--- src/rtl/branch_resolve_if.sv ---
// Request/result bundle between the decode stage and the branch resolver.
// The master side issues resolve requests and consumes results; the slave
// side is the resolver itself.
interface branch_resolve_if;
  // request channel
  logic        valid_w_i_h;
  logic        ready_w_o_h;
  logic [2:0]  funct3_w_i;
  logic        is_branch_w_i_h;
  logic        is_jal_w_i_h;
  logic        is_jalr_w_i_h;
  logic [31:0] pc_w_i;
  logic [31:0] imm_w_i;
  logic [31:0] rs1_data_w_i;
  logic        eq_w_i_h;
  logic        gteu_w_i_h;
  logic        ltu_w_i_h;
  logic        gtes_w_i_h;
  logic        lts_w_i_h;
  // result channel
  logic        res_valid_w_o_h;
  logic        res_ready_w_i_h;
  logic        taken_w_o_h;
  logic [31:0] target_w_o;
  logic [31:0] link_w_o;
  logic        misalign_w_o_h;
  logic        illegal_w_o_h;
  logic        flush_w_o_h;
  logic [15:0] taken_cnt_w_o;

  modport master (
    output valid_w_i_h, funct3_w_i, is_branch_w_i_h, is_jal_w_i_h, is_jalr_w_i_h,
    output pc_w_i, imm_w_i, rs1_data_w_i,
    output eq_w_i_h, gteu_w_i_h, ltu_w_i_h, gtes_w_i_h, lts_w_i_h,
    output res_ready_w_i_h,
    input  ready_w_o_h, res_valid_w_o_h, taken_w_o_h, target_w_o, link_w_o,
    input  misalign_w_o_h, illegal_w_o_h, flush_w_o_h, taken_cnt_w_o
  );

  modport slave (
    input  valid_w_i_h, funct3_w_i, is_branch_w_i_h, is_jal_w_i_h, is_jalr_w_i_h,
    input  pc_w_i, imm_w_i, rs1_data_w_i,
    input  eq_w_i_h, gteu_w_i_h, ltu_w_i_h, gtes_w_i_h, lts_w_i_h,
    input  res_ready_w_i_h,
    output ready_w_o_h, res_valid_w_o_h, taken_w_o_h, target_w_o, link_w_o,
    output misalign_w_o_h, illegal_w_o_h, flush_w_o_h, taken_cnt_w_o
  );
endinterface

--- src/rtl/branch_resolve.sv ---
// RV32 branch/jump resolver. A request is captured in IDLE, its outcome is
// held in RESULT until the consumer takes it, and a taken redirect then
// holds the pipeline flush for FLUSH_CYCLES cycles before the next request.
module branch_resolve #(
  parameter int unsigned FLUSH_CYCLES = 2
) (
  input logic             clk_w_i,
  input logic             rst_w_i_l,
  branch_resolve_if.slave bus
);

  localparam logic [3:0] FLUSH_LAST = 4'(FLUSH_CYCLES - 1);

  typedef enum logic [1:0] {
    IDLE   = 2'd0,
    RESULT = 2'd1,
    FLUSH  = 2'd2
  } state_t;

  // Branch condition for a funct3 code; codes 010/011 never take.
  function automatic logic branch_cond(
    input logic [2:0] f3,
    input logic       eq,
    input logic       gteu,
    input logic       ltu,
    input logic       gtes,
    input logic       lts
  );
    logic c;
    case (f3)
      3'b000:  c = eq;
      3'b001:  c = ~eq;
      3'b100:  c = lts;
      3'b101:  c = gtes;
      3'b110:  c = ltu;
      3'b111:  c = gteu;
      default: c = 1'b0;
    endcase
    return c;
  endfunction

  state_t      state_r;
  state_t      state_nxt_s;
  logic [3:0]  flush_cnt_r;
  logic [3:0]  flush_cnt_nxt_s;
  logic        flush_r;
  logic        res_valid_r;
  logic        capture_s;
  logic        clear_res_s;
  logic        cnt_inc_s;

  logic        taken_r;
  logic [31:0] target_r;
  logic [31:0] link_r;
  logic        misalign_r;
  logic        illegal_r;
  logic [15:0] taken_cnt_r;

  logic [1:0]  cls_cnt_s;
  logic        one_class_s;
  logic        f3_bad_s;
  logic        want_s;
  logic [31:0] pc_plus4_s;
  logic [31:0] dest_s;
  logic        taken_s;
  logic        misalign_s;
  logic        illegal_s;
  logic [31:0] link_s;

  // Resolve the incoming request: class check, condition, target and link.
  always_comb begin
    cls_cnt_s   = {1'b0, bus.is_branch_w_i_h} + {1'b0, bus.is_jal_w_i_h}
                + {1'b0, bus.is_jalr_w_i_h};
    one_class_s = (cls_cnt_s == 2'd1);
    f3_bad_s    = bus.is_branch_w_i_h & (bus.funct3_w_i[2:1] == 2'b01);
    pc_plus4_s  = bus.pc_w_i + 32'd4;
    want_s      = 1'b0;
    dest_s      = pc_plus4_s;
    link_s      = 32'd0;

    if (!one_class_s) begin
      want_s = 1'b0;
    end else if (bus.is_jal_w_i_h || bus.is_jalr_w_i_h) begin
      want_s = 1'b1;
      link_s = pc_plus4_s;
    end else begin
      want_s = branch_cond(bus.funct3_w_i, bus.eq_w_i_h, bus.gteu_w_i_h,
                           bus.ltu_w_i_h, bus.gtes_w_i_h, bus.lts_w_i_h);
    end

    if (!want_s) begin
      dest_s = pc_plus4_s;
    end else if (bus.is_jalr_w_i_h) begin
      dest_s = (bus.rs1_data_w_i + bus.imm_w_i) & 32'hFFFF_FFFE;
    end else begin
      dest_s = bus.pc_w_i + bus.imm_w_i;
    end

    // A redirect to a non-word-aligned target is reported, not followed.
    misalign_s = want_s & dest_s[1];
    taken_s    = want_s & ~dest_s[1];
    illegal_s  = ~one_class_s | f3_bad_s;
  end

  // Next-state and handshake decode for the IDLE/RESULT/FLUSH sequence.
  always_comb begin
    state_nxt_s     = state_r;
    flush_cnt_nxt_s = flush_cnt_r;
    capture_s       = 1'b0;
    clear_res_s     = 1'b0;
    cnt_inc_s       = 1'b0;
    case (state_r)
      IDLE: begin
        if (bus.valid_w_i_h) begin
          capture_s   = 1'b1;
          state_nxt_s = RESULT;
        end else begin
          state_nxt_s = IDLE;
        end
      end
      RESULT: begin
        if (bus.res_ready_w_i_h) begin
          clear_res_s = 1'b1;
          if (taken_r) begin
            cnt_inc_s       = 1'b1;
            flush_cnt_nxt_s = FLUSH_LAST;
            state_nxt_s     = FLUSH;
          end else begin
            state_nxt_s = IDLE;
          end
        end else begin
          state_nxt_s = RESULT;
        end
      end
      FLUSH: begin
        if (flush_cnt_r == 4'd0) begin
          state_nxt_s = IDLE;
        end else begin
          flush_cnt_nxt_s = flush_cnt_r - 4'd1;
          state_nxt_s     = FLUSH;
        end
      end
      default: begin
        state_nxt_s     = IDLE;
        flush_cnt_nxt_s = 4'd0;
      end
    endcase
  end

  // State register with registered flush and result-valid strobes.
  always_ff @(posedge clk_w_i or negedge rst_w_i_l) begin
    if (!rst_w_i_l) begin
      state_r     <= IDLE;
      flush_cnt_r <= 4'd0;
      flush_r     <= 1'b0;
      res_valid_r <= 1'b0;
    end else begin
      state_r     <= state_nxt_s;
      flush_cnt_r <= flush_cnt_nxt_s;
      flush_r     <= (state_nxt_s == FLUSH);
      res_valid_r <= (state_nxt_s == RESULT);
    end
  end

  // Result hold registers: loaded on capture, cleared once consumed, so
  // later changes on the request/flag inputs cannot disturb a held result.
  always_ff @(posedge clk_w_i or negedge rst_w_i_l) begin
    if (!rst_w_i_l) begin
      taken_r    <= 1'b0;
      target_r   <= 32'd0;
      link_r     <= 32'd0;
      misalign_r <= 1'b0;
      illegal_r  <= 1'b0;
    end else if (capture_s) begin
      taken_r    <= taken_s;
      target_r   <= dest_s;
      link_r     <= link_s;
      misalign_r <= misalign_s;
      illegal_r  <= illegal_s;
    end else if (clear_res_s) begin
      taken_r    <= 1'b0;
      target_r   <= 32'd0;
      link_r     <= 32'd0;
      misalign_r <= 1'b0;
      illegal_r  <= 1'b0;
    end else begin
      taken_r    <= taken_r;
      target_r   <= target_r;
      link_r     <= link_r;
      misalign_r <= misalign_r;
      illegal_r  <= illegal_r;
    end
  end

  // Taken-redirect counter, wraps naturally at 16 bits.
  always_ff @(posedge clk_w_i or negedge rst_w_i_l) begin
    if (!rst_w_i_l) begin
      taken_cnt_r <= 16'd0;
    end else if (cnt_inc_s) begin
      taken_cnt_r <= taken_cnt_r + 16'd1;
    end else begin
      taken_cnt_r <= taken_cnt_r;
    end
  end

  assign bus.ready_w_o_h     = (state_r == IDLE) & rst_w_i_l;
  assign bus.res_valid_w_o_h = res_valid_r;
  assign bus.flush_w_o_h     = flush_r;
  assign bus.taken_w_o_h     = taken_r;
  assign bus.target_w_o      = target_r;
  assign bus.link_w_o        = link_r;
  assign bus.misalign_w_o_h  = misalign_r;
  assign bus.illegal_w_o_h   = illegal_r;
  assign bus.taken_cnt_w_o   = taken_cnt_r;

endmodule

--- src/flat_wrapper.sv ---
// flat-port wrapper written by rule: the top's interface ports become plain ports
module branch_resolve_flat 
#(
  parameter int unsigned FLUSH_CYCLES = 2
)
  (clk_w_i, rst_w_i_l, bus_valid_w_i_h, bus_funct3_w_i, bus_is_branch_w_i_h, bus_is_jal_w_i_h, bus_is_jalr_w_i_h, bus_pc_w_i, bus_imm_w_i, bus_rs1_data_w_i, bus_eq_w_i_h, bus_gteu_w_i_h, bus_ltu_w_i_h, bus_gtes_w_i_h, bus_lts_w_i_h, bus_res_ready_w_i_h, bus_ready_w_o_h, bus_res_valid_w_o_h, bus_taken_w_o_h, bus_target_w_o, bus_link_w_o, bus_misalign_w_o_h, bus_illegal_w_o_h, bus_flush_w_o_h, bus_taken_cnt_w_o);
  branch_resolve_if bus_i ();
  input logic clk_w_i;
  input logic rst_w_i_l;
  input wire logic [$bits(bus_i.valid_w_i_h)-1:0] bus_valid_w_i_h;
  input wire logic [$bits(bus_i.funct3_w_i)-1:0] bus_funct3_w_i;
  input wire logic [$bits(bus_i.is_branch_w_i_h)-1:0] bus_is_branch_w_i_h;
  input wire logic [$bits(bus_i.is_jal_w_i_h)-1:0] bus_is_jal_w_i_h;
  input wire logic [$bits(bus_i.is_jalr_w_i_h)-1:0] bus_is_jalr_w_i_h;
  input wire logic [$bits(bus_i.pc_w_i)-1:0] bus_pc_w_i;
  input wire logic [$bits(bus_i.imm_w_i)-1:0] bus_imm_w_i;
  input wire logic [$bits(bus_i.rs1_data_w_i)-1:0] bus_rs1_data_w_i;
  input wire logic [$bits(bus_i.eq_w_i_h)-1:0] bus_eq_w_i_h;
  input wire logic [$bits(bus_i.gteu_w_i_h)-1:0] bus_gteu_w_i_h;
  input wire logic [$bits(bus_i.ltu_w_i_h)-1:0] bus_ltu_w_i_h;
  input wire logic [$bits(bus_i.gtes_w_i_h)-1:0] bus_gtes_w_i_h;
  input wire logic [$bits(bus_i.lts_w_i_h)-1:0] bus_lts_w_i_h;
  input wire logic [$bits(bus_i.res_ready_w_i_h)-1:0] bus_res_ready_w_i_h;
  output wire logic [$bits(bus_i.ready_w_o_h)-1:0] bus_ready_w_o_h;
  output wire logic [$bits(bus_i.res_valid_w_o_h)-1:0] bus_res_valid_w_o_h;
  output wire logic [$bits(bus_i.taken_w_o_h)-1:0] bus_taken_w_o_h;
  output wire logic [$bits(bus_i.target_w_o)-1:0] bus_target_w_o;
  output wire logic [$bits(bus_i.link_w_o)-1:0] bus_link_w_o;
  output wire logic [$bits(bus_i.misalign_w_o_h)-1:0] bus_misalign_w_o_h;
  output wire logic [$bits(bus_i.illegal_w_o_h)-1:0] bus_illegal_w_o_h;
  output wire logic [$bits(bus_i.flush_w_o_h)-1:0] bus_flush_w_o_h;
  output wire logic [$bits(bus_i.taken_cnt_w_o)-1:0] bus_taken_cnt_w_o;
  assign bus_i.valid_w_i_h = bus_valid_w_i_h;
  assign bus_i.funct3_w_i = bus_funct3_w_i;
  assign bus_i.is_branch_w_i_h = bus_is_branch_w_i_h;
  assign bus_i.is_jal_w_i_h = bus_is_jal_w_i_h;
  assign bus_i.is_jalr_w_i_h = bus_is_jalr_w_i_h;
  assign bus_i.pc_w_i = bus_pc_w_i;
  assign bus_i.imm_w_i = bus_imm_w_i;
  assign bus_i.rs1_data_w_i = bus_rs1_data_w_i;
  assign bus_i.eq_w_i_h = bus_eq_w_i_h;
  assign bus_i.gteu_w_i_h = bus_gteu_w_i_h;
  assign bus_i.ltu_w_i_h = bus_ltu_w_i_h;
  assign bus_i.gtes_w_i_h = bus_gtes_w_i_h;
  assign bus_i.lts_w_i_h = bus_lts_w_i_h;
  assign bus_i.res_ready_w_i_h = bus_res_ready_w_i_h;
  assign bus_ready_w_o_h = bus_i.ready_w_o_h;
  assign bus_res_valid_w_o_h = bus_i.res_valid_w_o_h;
  assign bus_taken_w_o_h = bus_i.taken_w_o_h;
  assign bus_target_w_o = bus_i.target_w_o;
  assign bus_link_w_o = bus_i.link_w_o;
  assign bus_misalign_w_o_h = bus_i.misalign_w_o_h;
  assign bus_illegal_w_o_h = bus_i.illegal_w_o_h;
  assign bus_flush_w_o_h = bus_i.flush_w_o_h;
  assign bus_taken_cnt_w_o = bus_i.taken_cnt_w_o;
  branch_resolve #(.FLUSH_CYCLES(FLUSH_CYCLES)) u_core (.clk_w_i(clk_w_i), .rst_w_i_l(rst_w_i_l), .bus(bus_i));
endmodule
--- config.mk ---
export PLATFORM = ihp-sg13g2
export DESIGN_NAME = branch_resolve_flat
export DESIGN_NICKNAME = d
export VERILOG_FILES = /design/src/rtl/branch_resolve_if.sv /design/src/rtl/branch_resolve.sv /design/src/flat_wrapper.sv
export SDC_FILE = /design/constraint.sdc
export NUM_CORES = 1
export LEC_CHECK = 0
export BUFFER_PORTS_ARGS = -buffer_cell sg13g2_buf_2
export CAP_MARGIN = 20
export CORE_MARGIN = 20
export CORE_UTILIZATION = 26
export DETAILED_ROUTE_END_ITERATION = 16
export PLACE_DENSITY = 0.52
export SLEW_MARGIN = 10
export SYNTH_ARGS = -nofsm -noshare
export SYNTH_HDL_FRONTEND = slang
export SYNTH_SLANG_ARGS = --single-unit
--- constraint.sdc ---
create_clock -name clk_w_i -period 2.4 [get_ports clk_w_i]
set_input_delay 0.12 -clock clk_w_i [delete_from_list [all_inputs] [get_ports clk_w_i]]
set_output_delay 0.12 -clock clk_w_i [all_outputs]
set_load 0.05 [all_outputs]
Word-level counts from Yosys, hierarchy flattened
Cells that the tools add are included.
{ "totals": {"ff_bits": 91, "in_bits": 111, "out_inout_bits": 86} }
{ "op_classes": {"n_mux": 30, "addsub": 7, "reduce_logical": 6, "eq_ne": 14, "n_bitwise": 9} }
{ "op_table": {"columns": ["operator", "n"], "rows": [
  ["32-bit 2-to-1 mux", 7],
  ["32-bit adder", 2],
  ["32-bit by 3-bit adder with 32-bit output, second input constant", 1],
  ["16-bit by 1-bit adder with 16-bit output, second input constant", 1],
  ["1-bit 2-to-1 mux", 14],
  ["3-bit equality test, second input constant", 4],
  ["4-bit 2-to-1 mux", 3],
  ["4-bit case mux with 3 select lines", 1],
  ["2-bit by 1-bit equality test with 1-bit output, second input constant", 4],
  ["2-bit 2-to-1 mux", 3],
  ["1-bit case mux with 6 select lines", 1],
  ["2-bit case mux with 3 select lines", 1],
  ["1-bit AND", 4],
  ["2-bit equality test, second input constant", 2],
  ["4-bit logical NOT", 1],
  ["2-bit != test, second input constant", 2],
  ["1-bit NOT", 4],
  ["4-bit AND reduction", 1],
  ["4-bit by 1-bit subtractor with 4-bit output, second input constant", 1],
  ["3-bit by 1-bit equality test with 1-bit output, second input constant", 1],
  ["3-bit logical NOT", 1],
  ["1-bit by 1-bit adder with 2-bit output", 1],
  ["2-bit by 1-bit adder with 2-bit output", 1],
  ["2-bit logical NOT", 1],
  ["other kinds (4)", 4]
]} }

Depth between registers and ports, before layout
Gate-level depths: netlist of run 1.
{ "logic_depth": {"ltp_word": 8, "ltp_mapped": 19} }

Worst setup path before layout of run 1
OpenSTA, ideal clock, no wires.
{ "synth_path": {"path_type": "input to register", "start": "input bus_pc_w_i[5]", "end": "register u_core.target_r[30], in the netlist u_core.bus.target_w_o[30]", "setup_ns": 0.135, "t_required_ns": 2.265, "path_stages": 19, "setup_slack_ns": -0.127, "t_arrival_ns": 2.393, "cell_sequence": "buf_16 > and4_2 > and3_1 > buf_4 > and4_2 > and4_1 > buf_4 > and4_2 > and4_1 > buf_8 > and3_1 > buf_8 > nand4_1 > nor2_2 > nand2_2 > xor2_1 > nand2_2 > a22oi_1 > nor4_2"} }
{ "synth_between": {"elab_chain_cells": 4} }
{ "synth_rtl": {"columns": ["item", "line_no", "text"], "rows": [
  ["from (decl)", "flat_wrapper.sv:15", "input wire logic [$bits(bus_i.pc_w_i)-1:0] bus_pc_w_i;"],
  ["32-bit adder", "branch_resolve.sv:96", "dest_s = bus.pc_w_i + bus.imm_w_i;"],
  ["32-bit 2-to-1 mux", "branch_resolve.sv:93", "end else if (bus.is_jalr_w_i_h) begin"],
  ["32-bit 2-to-1 mux (*)", "branch_resolve.sv:91", "if (!want_s) begin"],
  ["32-bit 2-to-1 mux (*)", "branch_resolve.sv:174", "end else if (capture_s) begin"],
  ["to (signal assigned)", "branch_resolve.sv:176", "target_r <= dest_s;"],
  ["to (signal assigned)", "branch_resolve.sv:188", "target_r <= target_r;"],
  ["to (decl)", "branch_resolve.sv:53", "logic [31:0] target_r;"]
]} }
Every way passes the cells marked *; elsewhere a longest branch is shown, timed or not.
A chain may end at the register's enable or synchronous reset.

Worst setup path in the final report of run 1
{ "layout_path": {"start": "input bus_imm_w_i[0]", "end": "register u_core.target_r[31], in the netlist u_core.bus.target_w_o[31]"} }
{ "layout_between": {"elab_chain_cells": 4} }
{ "layout_rtl": {"columns": ["item", "line_no", "text"], "rows": [
  ["from (decl)", "flat_wrapper.sv:16", "input wire logic [$bits(bus_i.imm_w_i)-1:0] bus_imm_w_i;"],
  ["32-bit adder, on equally long branches", "branch_resolve.sv:96, branch_resolve.sv:94", null],
  ["32-bit 2-to-1 mux (*)", "branch_resolve.sv:93", null],
  ["32-bit 2-to-1 mux (*)", "branch_resolve.sv:91", null],
  ["32-bit 2-to-1 mux (*)", "branch_resolve.sv:174", null]
]} }
Marks and branches as above.

==> qor.yml, run 1 <==
critical_path:
  endpoint_kind: "flop"
  path_class: "input pin to flop"
  cp_max_fo: 5
  r2r-start: "u_core.bus.res_valid_w_o_h"
  worst-endpoint-required_ps: 2580
  crit_arrival_ps: 2310
  startpoint: "bus_imm_w_i[0]"
  cp-start-kind: "input pin"
pwr:
  power-per-cell-area_nw_per_um2: 374.4
  leakage_nw: 2394
  irDropWorstVdd_mv: 5.235
  total_power_w: 0.006253
cells_and_area:
  seq_area_sq_um: 4360
  drive_gt1_share_pct: 17.93
  n_antenna_cell: 0
  syn_to_final_growth_pct: 17.17
  fillers: 3700
  final_nets: 1428
  multi_input_area_sq_um: 8421
synth:
  syn_inst: 1053
  ys_seq_elements: 89
  yosysSeqAreaShare_pct: 30.59
  synthesis.nets: 1164
  syn_avg_cell_area_sq_um: 13.54
  ys_types: 34
  synth_warnings: 1
  ys.flop_type: "dfrbpq_1"
  netlist_area_sq_um: 14260
sta:
  fmax_mhz: 469.6
  max_slew_margin_pct: 77.70
  fin_skew_ps: 9.889
  rsz0062_at_grt: "no"
  timing.final.crit_share_pct: 88.73
  setup_ws_ps: 270.4
  hold_violations: 0
  drv_slew: 0
  fanout_violations: 1
  setup_viol: 0
  whs_ps: 33.70
  fin_crit_ps: 2130
  tightest_slew_ps: 559.2
placed_design:
  pre_cts_slack_ps: -92.08
  io_buffers: 196
  hpwlAfterDp_um: 34160
  gp_congestion: 0.5620
global_route:
  grt.overflow.total: 0
  grt_pass1_wl_um: 59310
  grt_usage_pct: 6.921
  grt_pass1_vias: 8096
  grt_max_degree: 17
  antenna_found_initial: 0
route:
  wl_um: 40090
  dr.first_iter.drc_count: 367
  drt-vias-per-instance: 5.983
  drtAntennaViolNets: 0
  vias: 7910
  drc: 0
  dr.pass1.iters: 4
  routedWlPerCell_um: 30.33
die:
  dieArea_sq_um: 75160
  nWellTaps: 0
  die_x_um: 274.2
  ioPinCount: 197
  coreArea_sq_um: 53900
  die_y_um: 274.2
  start_util_pct: 26.45
  row_count: 61
clocking:
  cts_tree: "done"
  cts_sinks: 89
  cts_buffers: 17
  cts_buffer_depth: 2
  cts_resized: 0
  cts_hold_buf: 0
  clkTransAtPathRegs_ps: 30
  cts_root_buf: "buf_8"
  cts_setup_buffers: 0
  cts-htree-levels: 4
  clock_latency_ps: 310
worst_hold_path:
  hold_start: "bus_valid_w_i_h"
  hold_path.class: "input pin to flop"
run_status:
  violations: "fanout limit"
  status: "complete, but fails checks"
run:
  drv_cap: 0
## critical path, stage by stage
cell and delay (ps):
buf_2 100, a21o_1 130, a21oi_1 130, a21o_1 140, a221oi_1 60, buf_2 110, a221oi_1 180, a221oi_1 90
nor3_1 170, a221oi_1 150, buf_8 120, nor4_1 210, nor4_2 100, buf_1 90, nand4_1 50, nand4_1 150
a21o_1 140, o21ai_1 80
## report_power, final
| part | internal (W) | switching [W] | total [W] |
|---|---|---|---|
| combinational | 0.000664 | 0.00139 | 0.00205 |
| sequential | 0.00253 | 0.000161 | 0.00269 |
| clock | 0.00101 | 0.000506 | 0.00152 |
| total | 0.00420 | 0.00205 | 0.00625 |
## flip-flops by register name (all words and copies together) (netlist names)
register	flops
u_core.flush_cnt_r	4
u_core.bus.link_w_o	32
u_core.bus.flush_w_o_h	1
u_core.bus.illegal_w_o_h	1
u_core.bus.target_w_o	32
u_core.bus.misalign_w_o_h	1
u_core.bus.taken_w_o_h	1
u_core.bus.taken_cnt_w_o	16
u_core.bus.res_valid_w_o_h	1
## cells in the mapped netlist, drive strengths merged, types with 27 or more instances
cell type	instances	area (sq um)
xnor2	103	1495
nor3	30	272.2
buf	104	1274
o21ai	124	1125
xor2	46	667.7
nand2	124	907.2
nand3	27	244.9
a22oi	33	358.0
dfrbpq	89	4360
a21oi	63	571.5
and2	32	290.3
nor2	89	649.6
inv	37	201.4
a21o	31	393.7
## path summary, 6_finish.rpt
path | endpoint | slack (ps) | depth (start not counted)
worst max-delay path | u_core.bus.target_w_o[31] | 270 | 18
worst min-delay path | u_core.bus.res_valid_w_o_h | 30 | 3
worst max register to register | u_core.bus.taken_cnt_w_o[15] | 370 | 12
worst min register to register | u_core.flush_cnt_r[3] | 270 | 2
max in group asynchronous | u_core.bus.target_w_o[2] | 1640 | 4
min in group asynchronous | u_core.bus.taken_cnt_w_o[6] | 170 | 2
## routing by layer
layer	wire [um]	GRT usage, %	vias to the layer above
Metal5	0	0	-
Metal4	584	0.07396	0
Metal3	19520	12.12	109
Metal2	19990	15.83	3652
Metal1	-	-	4149
## layout make-up
type,instances,share of cell area [%]
repair buffers,349,17.56
inverters,37,1.206
clock inverters,7,0.2281
flip-flops and latches,89,26.10
clock buffers,17,4.486
multi-input cells,823,50.41
## logic make-up (layout without fill, tap and decap cells)
logic type | count (synthesis) | count (layout) | synth area share (%)
simple gates | 405 | 405 | 24.78
compound gates | 265 | 265 | 18.60
mux | 4 | 4 | 0.5091
buf+inv | 141 | 410 | 10.35
flops | 89 | 89 | 30.59
xor+xnor | 149 | 149 | 15.17
## placed cells by master (no fill, tap or decap), types with 4 or more instances in the layout
| cell type | instances |
|---|---|
| nand3b_1 | 8 |
| o21ai_1 | 124 |
| dfrbpq_1 | 89 |
| a21o_1 | 31 |
| a22oi_1 | 33 |
| a21oi_1 | 63 |
| nand2_1 | 122 |
| buf_1 | 139 |
| mux2_1 | 4 |
| nand3_1 | 27 |
| nor4_1 | 9 |
| a221oi_1 | 14 |
| or2_1 | 20 |
| buf_2 | 208 |
| nor2b_1 | 9 |
| nor2_1 | 88 |
| and4_2 | 4 |
| and3_1 | 13 |
| inv_1 | 44 |
| nand4_1 | 13 |
| nor3_1 | 30 |
| xnor2_1 | 103 |
| nand2b_1 | 12 |
| buf_16 | 16 |
| and2_1 | 32 |
| xor2_1 | 46 |
| or3_1 | 8 |
## through the flow
| stage | utilization [%] | cells | instance area (sq um) | setup TNS [ps] |
|---|---|---|---|---|
| after global placement | 29.53 | 1298 | 15920 | -74.65 |
| after CTS | 30.99 | 1322 | 16700 | 0 |
| final | 30.99 | 1322 | 16700 | 0 |
| after global routing | 30.99 | 1322 | 16700 | 0 |
| after detailed placement | 29.53 | 1298 | 15920 | -292.9 |
| after floorplan | - | 1053 | 14260 | 0 |
(Power assumes the default switching activity.)
==> inputs of run 2 (changes only) <==
Settings changed: CORE_UTILIZATION 26 to 35, PLACE_DENSITY 0.52 to 0.64.
==> run 2 against run 1 <==
Effect of this change:
- the run still ends with fanout limit unresolved
- first-iteration DRC count is 11% lower
- maximum frequency hardly changed
- via count is 1.9% lower
- sequential cell count stayed put
- critical path type unchanged
==> qor.yml, run 2 (synthesis results as in run 1) <==
cells_and_area:
  syn_to_final_growth_pct: 15.85
  n_antenna_cell: 0  # unchanged
  multi_input_area_sq_um: 8421  # unchanged
  final_nets: 1404  # -1.7%
  layout.cells.non_filler: 1298  # -1.8%
  seq_area_sq_um: 4360  # unchanged
  design_area_sq_um: 16510  # -1.1%
  fillers: 2593  # -30%
  drive_gt1_share_pct: 17.80  # -0.13 points
  final_common_cell: "buf_2"
  final_cell_mix: "buf_2 (201), o21ai_1 (124), nand2_1 (122), buf_1 (121), xnor2_1 (103)"
global_route:
  grt_max_degree: 17  # unchanged
  grt_usage_pct: 8.149  # +1.2 points
  grt.overflow.total: 0  # unchanged
  grt_pass1_wl_um: 54880  # -7.5%
  grt_pass1_vias: 8089  # -0.086%
  antenna_found_initial: 0  # unchanged
route:
  drt-vias-per-instance: 5.978  # about the same
  dr.pass1.iters: 5  # +1
  top_layer: "Metal5"
  wl_um: 36400  # -9.2%
  metal2Wirelength_um: 17900  # -10%
  drtAntennaViolNets: 0  # unchanged
  dr.first_iter.drc_count: 326  # -11%
  metal3WireLength_um: 17560  # -10%
  vias: 7759  # -1.9%
  wl_metal4_um: 944  # +62%
  drc: 0  # unchanged
  routedWlPerCell_um: 28.04  # -7.5%
sta:
  max_slew_margin_pct: 79.05  # +1.4 points
  timing.final.crit_share_pct: 88.76  # about the same
  setup_tns_ps: 0  # unchanged
  rsz0062_at_grt: "no"
  hold_violations: 0  # unchanged
  fmax_mhz: 469.4  # about the same
  setup_viol: 0  # unchanged
  fanout_violations: 1  # unchanged
  fin_skew_ps: 4.149  # -5.740 ps
  whs_ps: 46.48  # +12.78 ps
  tightest_slew_ps: 525.2  # -33.94 ps
  fin_crit_ps: 2130  # +0.5850 ps
  drv_slew: 0  # unchanged
clocking:
  cts_tree: "done"
  cts_setup_buffers: 0  # unchanged
  clkTransAtPathRegs_ps: 30  # about the same
  cts_root_buf: "buf_8"
  cts_buffer_depth: 2  # unchanged
  cts_hold_buf: 0  # unchanged
  cts_resized: 0  # unchanged
  cts-htree-levels: 4  # unchanged
  cts_buffers: 17  # unchanged
  cts_sinks: 89  # unchanged
  clock_latency_ps: 300  # about the same
critical_path:
  path_class: "input pin to flop"
  endpoint_kind: "flop"
  crit_arrival_ps: 2300  # about the same
  worst_r2r_endpoint: "u_core.bus.taken_cnt_w_o[15]"
  r2r-start: "u_core.bus.res_valid_w_o_h"
  reg2reg_depth: 12  # unchanged
  cp-start-kind: "input pin"
  cp_max_fo: 7  # +2
  startpoint: "bus_imm_w_i[0]"
  worst-endpoint-required_ps: 2570  # about the same
  r2r_slack_ps: 420  # +50 ps
placed_design:
  dpl_cell_area_sq_um: 15730  # -1.2%
  gp_congestion: 0.5373  # -4.4%
  io_buffers: 196  # unchanged
  hpwlAfterDp_um: 30930  # -9.5%
  place_inst: 1274  # -1.8%
pwr:
  irDropWorstVdd_mv: 6.568  # +25%
  leakage_nw: 1513  # -37%
  total_power_w: 0.006173  # -1.3%
  power-per-cell-area_nw_per_um2: 373.8  # -0.15%
worst_hold_path:
  holdPathStages: 3  # unchanged
  hold_start: "bus_valid_w_i_h"
  hold_path.class: "input pin to flop"
  min_to: "u_core.bus.res_valid_w_o_h"
die:
  die_x_um: 241.8  # -12%
  start_util_pct: 35.98  # +9.5 points
  nWellTaps: 0  # unchanged
  row_count: 52  # -15%
  dieArea_sq_um: 58480  # -22%
  die_y_um: 241.8  # -12%
  ioPinCount: 197  # unchanged
  coreArea_sq_um: 39630  # -26%
run:
  drv_cap: 0  # unchanged
run_status:
  status: "complete, but fails checks"
  violations: "fanout limit"
==> run 2: changes by cell type in the layout (fill, tap and decap cells not counted), sizes merged <==
cell and change:
buf -24
==> run 2: critical path, cell delays in order <==
cell and delay (ps):
buf_2 80, a21o_1 120, a21oi_1 150, a21o_1 150, a221oi_1 60, buf_2 120, a221oi_1 190, a221oi_1 100
nor3_1 160, a221oi_1 120, buf_4 120, nor4_1 200, nor4_2 100, buf_1 90, nand4_1 50, nand4_1 140
a21o_1 140, o21ai_1 80
==> run 2: layer usage <==
| layer | GRT usage, % | vias up |
|---|---|---|
| Metal2 | 18.85 | 3523 |
| Metal3 | 14.02 | 130 |
| Metal1 | - | 4104 |
| Metal4 | 0.2316 | 2 |
| Metal5 | 0 | - |
==> run 2: layout make-up <==
cell class | instances | area share [%]
multi-input combinational | 823 | 50.99
sequential | 89 | 26.40
timing repair buffer | 325 | 16.62
clock buffer | 17 | 4.537
inverter | 37 | 1.220
clock inverter | 7 | 0.2307
==> run 2: worst max path at each step <==
stage | end | slack [ps]
CTS | u_core.bus.target_w_o[31] | 270
floorplan | u_core.bus.target_w_o[30] | 9
global route | u_core.bus.target_w_o[30] | 10
detailed placement | u_core.bus.target_w_o[30] | -50
finish | u_core.bus.target_w_o[31] | 270
global placement | u_core.bus.target_w_o[30] | -20
==> run 2: through the flow <==
stage	util (%)	setup WS, ps
after floorplan	-	9.385
after global placement	39.69	-15.80
after detailed placement	39.69	-46.65
after CTS	41.68	269.5
after global routing	41.68	13.94
final	41.68	269.8
==> run 2: where the power goes <==
group | internal [W] | switching (W)
clock | 0.00101 | 0.000479
sequential | 0.00253 | 0.000149
combinational | 0.000650 | 0.00136
total | 0.00418 | 0.00199
